[src/rtl/risc8_timer16.sv]
`default_nettype none
// ============================================================================
//  Module      : risc8_timer16
//  Description : IO-mapped 8/16-bit timer/counter for a small RISC core.
//                Ten-bit prescaler with five clock-select divides, free-run
//                or clear-on-compare counting, overflow and compare flags,
//                level interrupt output. A 16-bit counter is reached over an
//                8-bit bus through a shared TEMP byte: a low-byte read
//                snapshots the high byte, and a high-byte write is staged
//                until the low-byte write commits the full word.
//
//  Ports       : clk    - single clock, all state updates on its rising edge
//                reset  - synchronous active-high reset
//                ren    - IO read strobe
//                wen    - IO write strobe
//                addr   - 7-bit IO address
//                wdata  - 8-bit IO write data
//                rdata  - 8-bit IO read data, registered, held between reads
//                valid  - one-cycle pulse marking rdata valid
//                irq    - interrupt request level
//
//  Register map (offset from BASE):
//                +0 TCNTL  +1 TCNTH  +2 OCRL  +3 OCRH  +4 TCCR  +5 TIFR
//
//  Revision    : 1.0 - initial release
// ============================================================================
module risc8_timer16 #(
  parameter logic [6:0] BASE  = 7'h4A,
  // Counter width; only 8 and 16 are meaningful.
  parameter int         WIDTH = 16
) (
  input  logic       clk,
  input  logic       reset,
  input  logic       ren,
  input  logic       wen,
  input  logic [6:0] addr,
  input  logic [7:0] wdata,
  output logic [7:0] rdata,
  output logic       valid,
  output logic       irq
);

  localparam bit         C_IS16    = (WIDTH == 16);
  localparam logic [6:0] C_A_TCNTL = BASE;
  localparam logic [6:0] C_A_TCNTH = BASE + 7'd1;
  localparam logic [6:0] C_A_OCRL  = BASE + 7'd2;
  localparam logic [6:0] C_A_OCRH  = BASE + 7'd3;
  localparam logic [6:0] C_A_TCCR  = BASE + 7'd4;
  localparam logic [6:0] C_A_TIFR  = BASE + 7'd5;

  // --------------------------------------------------------------------------
  // State
  // --------------------------------------------------------------------------
  logic [WIDTH-1:0] cnt_q,   cnt_d;
  logic [WIDTH-1:0] ocr_q,   ocr_d;
  logic [5:0]       tccr_q,  tccr_d;
  logic             tov_q,   tov_d;
  logic             ocf_q,   ocf_d;
  logic [7:0]       temp_q,  temp_d;
  logic [9:0]       presc_q, presc_d;
  logic [7:0]       rdata_q, rdata_d;
  logic             valid_q, valid_d;

  // --------------------------------------------------------------------------
  // Address decode
  // --------------------------------------------------------------------------
  logic hit_tcntl, hit_tcnth, hit_ocrl, hit_ocrh, hit_tccr, hit_tifr, hit_any;
  logic rd_any, rd_tcntl;
  logic wr_tcntl, wr_tcnth, wr_ocrl, wr_ocrh, wr_tccr, wr_tifr;

  assign hit_tcntl = (addr == C_A_TCNTL);
  assign hit_tcnth = (addr == C_A_TCNTH);
  assign hit_ocrl  = (addr == C_A_OCRL);
  assign hit_ocrh  = (addr == C_A_OCRH);
  assign hit_tccr  = (addr == C_A_TCCR);
  assign hit_tifr  = (addr == C_A_TIFR);
  assign hit_any   = hit_tcntl | hit_tcnth | hit_ocrl | hit_ocrh | hit_tccr | hit_tifr;

  assign rd_any    = ren & hit_any;
  assign rd_tcntl  = ren & hit_tcntl;
  assign wr_tcntl  = wen & hit_tcntl;
  assign wr_tcnth  = wen & hit_tcnth;
  assign wr_ocrl   = wen & hit_ocrl;
  assign wr_ocrh   = wen & hit_ocrh;
  assign wr_tccr   = wen & hit_tccr;
  assign wr_tifr   = wen & hit_tifr;

  // --------------------------------------------------------------------------
  // Zero-extended views so byte selects work for either width.
  // For WIDTH=8 the high bytes are constant zero.
  // --------------------------------------------------------------------------
  logic [15:0] cnt_ext;
  logic [15:0] ocr_ext;
  logic [15:0] wr_word;

  assign cnt_ext = 16'(cnt_q);
  assign ocr_ext = 16'(ocr_q);
  // Full-word write value: staged high byte plus the low byte on the bus.
  // temp_q never leaves zero in the 8-bit build, so this is just wdata there.
  assign wr_word = {temp_q, wdata};

  // --------------------------------------------------------------------------
  // Prescaler
  // --------------------------------------------------------------------------
  logic [2:0] cs;
  logic [9:0] presc_top;
  logic       running;
  logic       tick;

  assign cs = tccr_q[2:0];

  always_comb begin
    presc_top = 10'd0;
    running   = 1'b1;
    case (cs)
      3'd1:    presc_top = 10'd0;
      3'd2:    presc_top = 10'd7;
      3'd3:    presc_top = 10'd63;
      3'd4:    presc_top = 10'd255;
      3'd5:    presc_top = 10'd1023;
      default: running   = 1'b0;
    endcase
  end

  assign tick = running & (presc_q == presc_top);

  always_comb begin
    presc_d = presc_q + 10'd1;
    // A stopped prescaler parks at zero; starting it needs a TCCR write,
    // which clears it anyway, so the parked value is never observable.
    if (wr_tccr || !running || tick) begin
      presc_d = 10'd0;
    end
  end

  // --------------------------------------------------------------------------
  // Counter, compare and flags
  // --------------------------------------------------------------------------
  logic ctc;
  logic tov_set, ocf_set;
  logic tov_clr, ocf_clr;

  assign ctc     = tccr_q[3];
  assign tov_clr = wr_tifr & wdata[0];
  assign ocf_clr = wr_tifr & wdata[1];

  always_comb begin
    cnt_d   = cnt_q;
    tov_set = 1'b0;
    ocf_set = 1'b0;
    if (wr_tcntl) begin
      // CPU write beats a coincident tick; that tick raises no flag.
      cnt_d = WIDTH'(wr_word);
    end else if (tick) begin
      if (ctc) begin
        if (cnt_q == ocr_q) begin
          cnt_d   = '0;
          ocf_set = 1'b1;
        end else begin
          cnt_d = cnt_q + WIDTH'(1);
        end
      end else begin
        cnt_d   = cnt_q + WIDTH'(1);
        ocf_set = (cnt_q == ocr_q);
        tov_set = (cnt_q == '1);
      end
    end
  end

  always_comb begin
    ocr_d = ocr_q;
    if (wr_ocrl) begin
      ocr_d = WIDTH'(wr_word);
    end
  end

  always_comb begin
    temp_d = temp_q;
    if (C_IS16) begin
      if (rd_tcntl) begin
        temp_d = cnt_ext[15:8];
      end else if (wr_tcnth || wr_ocrh) begin
        temp_d = wdata;
      end
    end
  end

  always_comb begin
    tccr_d = tccr_q;
    if (wr_tccr) begin
      tccr_d = wdata[5:0];
    end
  end

  // Set has priority over a coincident clear.
  assign tov_d = (tov_q & ~tov_clr) | tov_set;
  assign ocf_d = (ocf_q & ~ocf_clr) | ocf_set;

  // --------------------------------------------------------------------------
  // Read port
  // --------------------------------------------------------------------------
  always_comb begin
    rdata_d = rdata_q;
    valid_d = rd_any;
    if (rd_any) begin
      if (hit_tcntl) begin
        rdata_d = cnt_ext[7:0];
      end else if (hit_tcnth) begin
        rdata_d = temp_q;
      end else if (hit_ocrl) begin
        rdata_d = ocr_ext[7:0];
      end else if (hit_ocrh) begin
        rdata_d = ocr_ext[15:8];
      end else if (hit_tccr) begin
        rdata_d = {2'b00, tccr_q};
      end else begin
        rdata_d = {6'b000000, ocf_q, tov_q};
      end
    end
  end

  // --------------------------------------------------------------------------
  // Registers
  // --------------------------------------------------------------------------
  always_ff @(posedge clk) begin
    if (reset) begin
      cnt_q   <= '0;
      ocr_q   <= '1;
      tccr_q  <= 6'd0;
      tov_q   <= 1'b0;
      ocf_q   <= 1'b0;
      temp_q  <= 8'd0;
      presc_q <= 10'd0;
      rdata_q <= 8'd0;
      valid_q <= 1'b0;
    end else begin
      cnt_q   <= cnt_d;
      ocr_q   <= ocr_d;
      tccr_q  <= tccr_d;
      tov_q   <= tov_d;
      ocf_q   <= ocf_d;
      temp_q  <= temp_d;
      presc_q <= presc_d;
      rdata_q <= rdata_d;
      valid_q <= valid_d;
    end
  end

  assign rdata = rdata_q;
  assign valid = valid_q;
  assign irq   = (tov_q & tccr_q[5]) | (ocf_q & tccr_q[4]);

endmodule
`default_nettype wire

[config.mk]
export PLATFORM = asap7
export DESIGN_NAME = risc8_timer16
export DESIGN_NICKNAME = d
export VERILOG_FILES = /design/src/rtl/risc8_timer16.sv
export SDC_FILE = /design/constraint.sdc
export NUM_CORES = 1
export LEC_CHECK = 0
export ABC_AREA = 1
export BUFFER_PORTS_ARGS = -buffer_cell BUFx4_ASAP7_75t_R
export CORE_ASPECT_RATIO = 1.1
export CORE_MARGIN = 1.5
export CORE_UTILIZATION = 65
export CORNER = TC
export DETAILED_ROUTE_END_ITERATION = 16
export HOLD_SLACK_MARGIN = 10.0
export PLACE_DENSITY = 0.85
export SLEW_MARGIN = 5
export SYNTH_ARGS = -nofsm -noshare
export SYNTH_HDL_FRONTEND = slang
export SYNTH_SLANG_ARGS = --single-unit
[constraint.sdc]
# times in ps, capacitances in fF
create_clock -name clk -period 700 [get_ports clk]
set_clock_uncertainty 20 [all_clocks]
set_input_delay 0 -clock clk [delete_from_list [all_inputs] [get_ports clk]]
set_output_delay 0 -clock clk [all_outputs]
set_load 1 [all_outputs]
==> impl_metrics.yaml, run 1 <==
outcome:
  status: "finished, final reports clean"
floorplanning:
  die-area_um2: 174
  core_area_um2: 102
  rows: 39
  io_pins: 29
  die_y_um: 13.7
  start_util_pct: 66.4
  die_w_um: 12.7
setup_path:
  required_ps: 728
  path_cells: "XNOR2x1, OAI21x1, AND3x1, NAND2x1, OAI21x1, BUFx3, INVx8, AOI21x1, AOI21x1"
  cp-start-kind: "flip-flop"
  r2r_end: "cnt_ext[4]"
  cp-end-kind: "flip-flop"
  worstPathMaxFanout: 17
  crit_type: "reg2reg"
  reg2reg_from: "tccr_q[1]"
  cpPeakStageDelay_ps: 84
  cp_slowest_cell: "DFFHQNx1"
  arrival_ps: 401
  reg2reg_depth: 9
  regToRegSetupSlack_ps: 327
routing:
  post_drt_wl_per_cell_um: 2.03
  viasPerCell: 6.89
  drtIter0Drc: 98
  wl_um: 1440
  ant_nets: 0
  route.detailed.drc: 0
  dr.pass1.iters: 4
  vias: 4889
timing:
  fin_crit_sh_pct: 53.3
  slew_headroom_pct: 44.9
  finalSetupViolCount: 0
  fin_setup_tns_ps: 0
  rsz0062_at_grt: "false"
  drv_slew: 0
  fin_crit_ps: 373
  tightest_slew_ps: 176
  fmax_mhz: 2680
  final_hold_viol_count: 0
clocking:
  path_clk_slew_ps: 35
  clk_latency_ps: 65
  numCtsBuffers: 9
  cts_resized: 0
  clock-sinks: 67
  max-clock-path-buffers: 2
  cts-htree-levels: 3
  cts_root_buffer: "BUFx2"
  cts_tree: "built"
finish:
  antenna_cells: 0
  fillers: 480
  post_route_cells_drive_above_1_share_pct: 33.1
  final_common_cell: "INVx1"
  final_util_pct: 75.6
  fin_nets: 647
  multiInputGateArea_um2: 40.9
  area_delta_synth_final_pct: 14.0
  seq_area_um2: 19.5
  layout_common_cells: "85 x INVx1, 77 x BUFx2, 67 x DFFHQNx1"
place:
  dp.final_hpwl_um: 1020
  port_buffers: 28
  place_congestion: 0.594
logic_synthesis:
  ys_seq_area_share_pct: 28.9
  ys_seq_elements: 67
  syn-num-nets: 557
  syn_inst: 538
  netlist_area_um2: 67.6
  yosys_warnings: 1
  yosysTopAreaCell: "DFFHQNx1"
  synth.area.top_cells: "DFFHQNx1 29%, AOI21x1 11%, NOR2x1 7.5%"
  ys_types: 38
  yosysTopAreaCellShare_pct: 28.9
  syn_area_per_cell_um2: 0.126
global_route:
  grt_pass1_wl_um: 2290
  grt_util_all_layers_pct: 10.2
  grt_pass1_vias: 4659
  overflow: 0
  grt_max_degree: 29
power:
  vdd_ir_drop_max_mv: 1.22
  p_per_area_nw_per_um2: 2730
  p_leak_uw: 0.0737
worst_hold_path:
  hold_end: "temp_q[0]"
  hold_depth: 5
  hold_class: "in2reg"
  min_from: "ren"
run:
  drv_cap: 0
-- worst max-delay path, delay by kind of cell, from the launching register on --
family | cells | cell delay [ps]
buffers and inverters | 2 | 85
xor gates and xnor gates | 1 | 40
DFF | 1 | 84
and+or+nand+nor | 2 | 52
AOI/OAI and AO/OA | 4 | 63
-- per-stage QoR --
stage               total power, µW  worst slack [ps]  area [µm²]  hold WS [ps]  cells
floorplan                       130               384        67.6         -11.7    538
global placement                135               280        70.3          15.1    626
detailed placement              135               298        70.6          15.8    628
CTS                             209               334        77.0          10.1    710
global route                    214               322        77.0          10.8    710
finish                          210               327        77.0          13.3    710
-- how the worst max path moves through the flow --
| stage | start | end |
|---|---|---|
| floorplan | tccr_q[1] | cnt_ext[13] |
| global placement | addr[4] | cnt_ext[15] |
| detailed placement | addr[4] | cnt_ext[13] |
| CTS | tccr_q[1] | cnt_ext[4] |
| global route | tccr_q[1] | cnt_ext[4] |
| finish | tccr_q[1] | cnt_ext[4] |
-- state kept, by name, summed over array words and instances, names as in the netlist --
name and flops:
cnt_ext 16, ocf_q 1, ocr_ext 16, presc_q 10, rdata 8, tccr_q 6, temp_q 8, tov_q 1
valid 1
-- cells in the mapped netlist --
master	count
AOI21x1	63
NAND3x2	1
XOR2x2	17
NOR2x2	6
INVx3	3
BUFx6f	2
NAND2x1	24
INVx8	1
XNOR2x1	6
OA211x2	1
AND2x2	10
AND4x1	4
OR4x1	3
NAND2x2	10
NOR2x1	58
DFFHQNx1	67
OR3x1	2
BUFx3	7
BUFx12f	3
XNOR2x2	12
NOR3x1	4
AO21x1	35
OA21x2	23
NAND3x1	18
AOI22x1	2
AND3x1	10
AOI221x1	7
INVx2	5
INVx1	85
BUFx4f	1
AO22x1	1
AND3x2	2
OAI22x1	1
OAI21x1	31
AND2x4	2
BUFx16f	1
BUFx2	8
AO221x1	2
-- power breakdown --
group | internal, µW | switching [µW] | total, µW
logic | 10.4 | 11.5 | 21.9
clock network | 33.9 | 40.3 | 74.2
registers | 113 | 0.763 | 114
total | 157 | 52.6 | 210
-- area by class of cell --
class	instances	area share, %
Multi-Input combinational cell	355	53.2
Sequential cell	67	25.4
Timing Repair Buffer	101	10.9
Inverter	94	5.68
Tap cell	78	2.95
Clock buffer	15	1.93
-- cells by family after synthesis --
group / Yosys count / share of synthesized area (%)
simple gates: 154 / 24.4
compound gates: 166 / 27.8
buf+inv: 116 / 10.5
xor+xnor: 35 / 8.44
flops: 67 / 28.9
-- layer usage --
layer	share of wire, %	routed length [µm]	vias up	global-route usage (%)
M7	0	0	-	0
M6	0	0	0	0
M5	4.1	59	0	3.95
M4	11	154	47	2.26
M3	51	741	304	21.1
M2	34	484	2629	22.1
M1	-	-	1909	-
-- repair_timing --
item,4_1_cts,5_1_grt
hold buffers,67,0
setup buffers,0,0
endpoints found under the hold margin,63,0
endpoints found under the setup margin,0,0
Power figures use the tool's default switching activity.
==> inputs of run 2 (changes only) <==
- ABC_AREA: 1 -> 0
- CORE_UTILIZATION: 65 -> 55
- PLACE_DENSITY: 0.85 -> 0.77
- clock period: 700 -> 299 ps (I/O delays scaled with it)
==> impl_metrics.yaml, run 2 <==
outcome:
  status: "complete, but fails checks"
  violations: "setup timing"
routing:
  viasPerCell: 7.16
  route.detailed.drc: 0
  vias: 5055
  post_drt_wl_per_cell_um: 2.07
  drtIter0Drc: 126
  dr.pass1.iters: 3
  wl_um: 1460
  ant_nets: 0
logic_synthesis:
  yosys_warnings: 1
  synth_top_flop_cell: "DFFHQNx1"
  syn-num-nets: 481
  ys_seq_area_share_pct: 33.6
  yosys.area_share.adder_pct: 0
  yosysMostFrequentCell: "DFFHQNx1"
  synth.area.top_cells: "DFFHQNx1 34%, AO21x1 8.4%, NAND2x1 8.4%"
  synth_async_sr_flop_share_pct: 0
  syn_inst: 462
  syn_area_per_cell_um2: 0.126
  yosysTopAreaCellShare_pct: 33.6
  yosys-top-cells-count: "67 x DFFHQNx1, 56 x AO21x1, 56 x NAND2x1"
  yosys.area_share.simple_pct: 26.4
  yosysTopAreaCell: "DFFHQNx1"
  synth_comb_area_leader: "compound AO/OA/AOI/OAI gates"
  ys_types: 35
  netlist_area_um2: 58.1
  synth_compound_area_share_pct: 27.7
  ys_seq_elements: 67
  synth_xor_area_share_pct: 5.55
timing:
  fin_crit_sh_pct: 126
  fmax_mhz: 2660
  drv_slew: 0
  fin_hold_ws_ps: 14.5
  finalSetupViolCount: 28
  rsz0062_at_grt: "true"
  tightest_slew_ps: 99.2
  fin_setup_tns_ps: -1471
  fin_crit_ps: 375
  final_hold_viol_count: 0
  slew_headroom_pct: 69.0
  worst_slack_ps: -76.4
finish:
  fin_nets: 642
  antenna_cells: 0
  layout_common_cells: "81 x BUFx3, 73 x BUFx2, 66 x DFFHQNx1"
  final_area_um2: 75.6
  final_common_cell: "BUFx3"
  fin_cells: 706
  final_util_pct: 73.5
  fillers: 514
  area_delta_synth_final_pct: 30.2
  post_route_cells_drive_above_1_share_pct: 48.4
place:
  dp.cells: 616
  place_congestion: 0.615
  post_dp_cell_area_um2: 68.2
  dp.final_hpwl_um: 1050
  port_buffers: 28
global_route:
  grt_pass1_wl_um: 2280
  grt_util_all_layers_pct: 10.0
  grt_max_degree: 24
  grt_pass1_vias: 4653
  overflow: 0
floorplanning:
  rows: 39
  core_area_um2: 103
  die_y_um: 13.8
  start_util_pct: 56.5
  io_pins: 29
  die_w_um: 12.8
  die-area_um2: 176
setup_path:
  path_cells: "OR5x1, OR3x1, OR5x1, OR3x1, OR3x1, XNOR2x1, OR4x1, AOI21x1"
  crit_type: "reg2reg"
  cp_slowest_cell: "DFFHQNx1"
  required_ps: 328
  cp-start-kind: "flip-flop"
  cpPeakStageDelay_ps: 60
  critPathBufInv: 0
  cp-end-kind: "flip-flop"
  cpLargestDelayFamily: "simple AND/OR/NAND/NOR gates"
  arrival_ps: 405
  worstPathMaxFanout: 2
  crit_top_cell: "OR3x1"
worst_hold_path:
  hold_class: "in2reg"
clocking:
  numCtsBuffers: 9
  path_clk_slew_ps: 35
  max-clock-path-buffers: 2
  cts_root_buffer: "BUFx2"
  cts_tree: "built"
  clk_latency_ps: 66
  cts-htree-levels: 3
  clock-sinks: 67
power:
  p_per_area_nw_per_um2: 6410
  vdd_ir_drop_max_mv: 3.13
  p_leak_uw: 0.0854
run:
  drv_cap: 0
-- run 2: cell types whose count changed after synthesis, moves of 21 or more --
cell,delta
AO21x1,+21
OA211x2,+25
NOR2x1,-40
NAND2x1,+32
OAI21x1,-29
AOI21x1,-54
INVx1,-44
-- run 2: final cells by class --
| type | instances | area, µm² | share of cell area, % |
|---|---|---|---|
| flip-flops and latches | 67 | 19.6 | 25.8 |
| multi-input cells | 326 | 35.1 | 46.4 |
| inverters | 41 | 1.85 | 2.45 |
| well taps | 78 | 2.27 | 3.01 |
| clock inverters | 3 | 0.219 | 0.289 |
| repair buffers | 178 | 15.4 | 20.4 |
| clock buffers | 13 | 1.25 | 1.66 |
-- run 2: tightest hold or removal path, delay by kind of cell --
kind,cells,cell delay (ps)
buf+inv,4,78
simple gates,1,17
compound gates,1,23
-- run 2: path summary, 6_finish.rpt --
path | from | end | slack, ps | cells past startpoint
worst min-delay path | addr[2] | valid | 14 | 6
worst max-delay path | cnt_ext[4] | cnt_ext[15] | -76 | 8
worst max register to register | cnt_ext[4] | cnt_ext[15] | -76 | 8
worst min register to register | temp_q[6] | temp_q[6] | 45 | 1
-- run 2: stage by stage --
| step | total power, µW | setup slack, ps |
|---|---|---|
| 2_1_floorplan | 300 | -107 |
| 3_3_place_gp | 313 | -60.4 |
| 3_5_place_dp | 314 | -65.7 |
| 4_1_cts | 483 | -70.9 |
| 5_1_grt | 494 | -86.2 |
| 6_report | 485 | -76.4 |
-- run 2: metal layers --
metal / share of wire [%] / global-route usage (%) / wire length, µm / up-vias
M1: - / - / - / 1952
M7: 0 / 0 / 0 / -
M2: 33 / 20.9 / 482 / 2720
M3: 53 / 21.8 / 772 / 341
M6: 0 / 0 / 0 / 0
M5: 3.0 / 3.02 / 44 / 0
M4: 11 / 2.72 / 163 / 42
-- run 2: kinds of logic (layout without fill, tap and decap cells) --
kind of cell | count (synthesis) | after routing
compound gates | 142 | 142
xor+xnor | 20 | 20
flops | 67 | 67
buf+inv | 69 | 235
simple gates | 164 | 164
-- run 2: report_power, final --
group          leakage, µW  switching [µW]  internal (µW)
logic               0.0692            22.8           25.7
registers           0.0146            1.32            265
clock network      0.00166            98.8           71.3
-- run 2: repair_timing --
action	4_1_cts	5_1_grt
setup buffers	8	3
gates resized for setup	5	3
hold buffers	61	2
endpoints found under the hold margin	65	2
pin swaps	18	3
endpoints found under the setup margin	28	28
==> inputs of run 3 (changes only) <==
- PLACE_DENSITY: 0.77 -> default
- PLACE_DENSITY_LB_ADDON: default -> 0.05
==> impl_metrics.yaml, run 3 (same netlist as run 2, synthesis figures left out) <==
outcome:
  status: "complete, but fails checks"
  violations: "setup timing"
floorplanning:
  core_area_um2: 103
  start_util_pct: 56.5
  rows: 39
  die-area_um2: 176
  die_w_um: 12.8
  die_y_um: 13.8
  io_pins: 29
routing:
  vias: 5027
  post_drt_wl_per_cell_um: 2.06
  ant_nets: 0
  wl_um: 1470
  viasPerCell: 7.03
  m4_length_um: 166
  dr.pass1.iters: 4
  route.detailed.drc: 0
  wl_m2_um: 516
  drtIter0Drc: 103
  route.m3.wl_um: 739
clocking:
  path_clk_slew_ps: 34
  cts_tree: "built"
  max-clock-path-buffers: 2
  cts_root_buffer: "BUFx2"
  cts-htree-levels: 3
  clk_latency_ps: 65
  clock-sinks: 67
  numCtsBuffers: 9
global_route:
  grt_max_degree: 24
  overflow: 0
  grt_util_all_layers_pct: 10.2
  grt_pass1_wl_um: 2320
  grt_pass1_vias: 4734
power:
  p_leak_uw: 0.0873
  power.switching_uw: 118
  p_int_uw: 360
  p_comb_share_pct: 10.1
  power_frac_seq_pct: 55.7
  p_per_area_nw_per_um2: 6260
  sw_frac_of_total_pct: 24.7
  vdd_ir_drop_max_mv: 2.75
  pwr-share-clk_pct: 34.1
finish:
  area_delta_synth_final_pct: 31.5
  antenna_cells: 0
  final_common_cell: "BUFx3"
  post_route_cells_drive_above_1_share_pct: 49.0
  fin_nets: 651
  layout_common_cells: "81 x BUFx3, 80 x BUFx2, 66 x DFFHQNx1"
  final_util_pct: 74.2
  fillers: 543
timing:
  final_hold_viol_count: 0
  worst_slack_ps: -64.0
  fin_crit_ps: 363
  finalSetupViolCount: 28
  rsz0062_at_grt: "true"
  fin_hold_ws_ps: 13.0
  drv_slew: 0
  fmax_mhz: 2750
  slew_headroom_pct: 69.5
  fin_crit_sh_pct: 121
  tightest_slew_ps: 97.7
run:
  drv_cap: 0
place:
  port_buffers: 28
  place_congestion: 0.604
  dp.final_hpwl_um: 1070
worst_hold_path:
  hold_class: "in2reg"
setup_path:
  required_ps: 328
  cp-start-kind: "flip-flop"
  worstPathMaxFanout: 7
  cp-end-kind: "flip-flop"
  crit_type: "reg2reg"
  arrival_ps: 392
[run 3: cell count changes in the layout (fill, tap and decap cells not counted)]
cell,change
NAND2x2,-1
INVx5,+1
INVx3,-3
BUFx6f,+2
BUFx4f,+5
NAND2x1,+1
INVx2,-1
BUFx2,+7
BUFx10,-2
[run 3: through the flow]
stage / std cells / instance area (µm²) / TNS, ps / setup slack (ps) / power [µW]
detailed placement: 619 / 68.6 / -1229 / -59.3 / 314
finish: 715 / 76.4 / -1386 / -64.0 / 478
floorplan: 462 / 58.7 / -1149 / -107 / 300
global placement: 619 / 68.6 / -1175 / -57.1 / 314
global route: 715 / 76.4 / -1532 / -76.3 / 487
CTS: 712 / 76.1 / -1165 / -63.2 / 477
[run 3: metal layers]
layer  GRT usage [%]  part of all wire [%]
M6                 0                     0
M7                 0                     0
M4              2.86                    11
M5              3.48                   3.3
M2              22.4                    35
M3              21.0                    50
[run 3: layout make-up]
type	count	area (µm²)	area share (%)
multi-input combinational	326	35.0	45.8
sequential	67	19.6	25.6
timing repair buffer	187	16.2	21.2
clock buffer	16	1.43	1.87
inverter	41	1.90	2.48
tap	78	2.27	2.98
[run 3: path summary, 6_finish.rpt]
path	startpoint	end	slack, ps	cells after the start
min reg2reg	temp_q[2]	temp_q[2]	45	1
max	tccr_q[1]	cnt_ext[3]	-64	8
min	reset	cnt_ext[10]	13	6
max reg2reg	tccr_q[1]	cnt_ext[3]	-64	8
[run 3: timing repair]
item	in CTS	in global routing
hold buffers	69	1
endpoints found under the setup margin	28	28
cloned	0	0
setup buffers	8	2
gates resized for setup	10	2
pin swaps	21	11
hold endpoints to repair	65	1
[run 3: power groups by stage]
| stage | Sequential [µW] | Combinational (µW) | Clock [µW] |
|---|---|---|---|
| 5_1_grt | 266 | 50.1 | 171 |
| 6_report | 266 | 48.4 | 163 |
| 2_1_floorplan | 278 | 21.6 | 0 |
| 4_1_cts | 266 | 47.4 | 163 |
| 3_3_place_gp | 278 | 35.8 | 0 |
| 3_5_place_dp | 278 | 36.0 | 0 |
[run 3: critical path, stage by stage (launching register included)]
cell and delay [ps]:
DFFHQNx2 80, BUFx3 29, OA211x2 31, AO21x1 26, OA211x2 51, AO21x2 37, AO21x1 28, AO21x1 27
AOI21x1 14
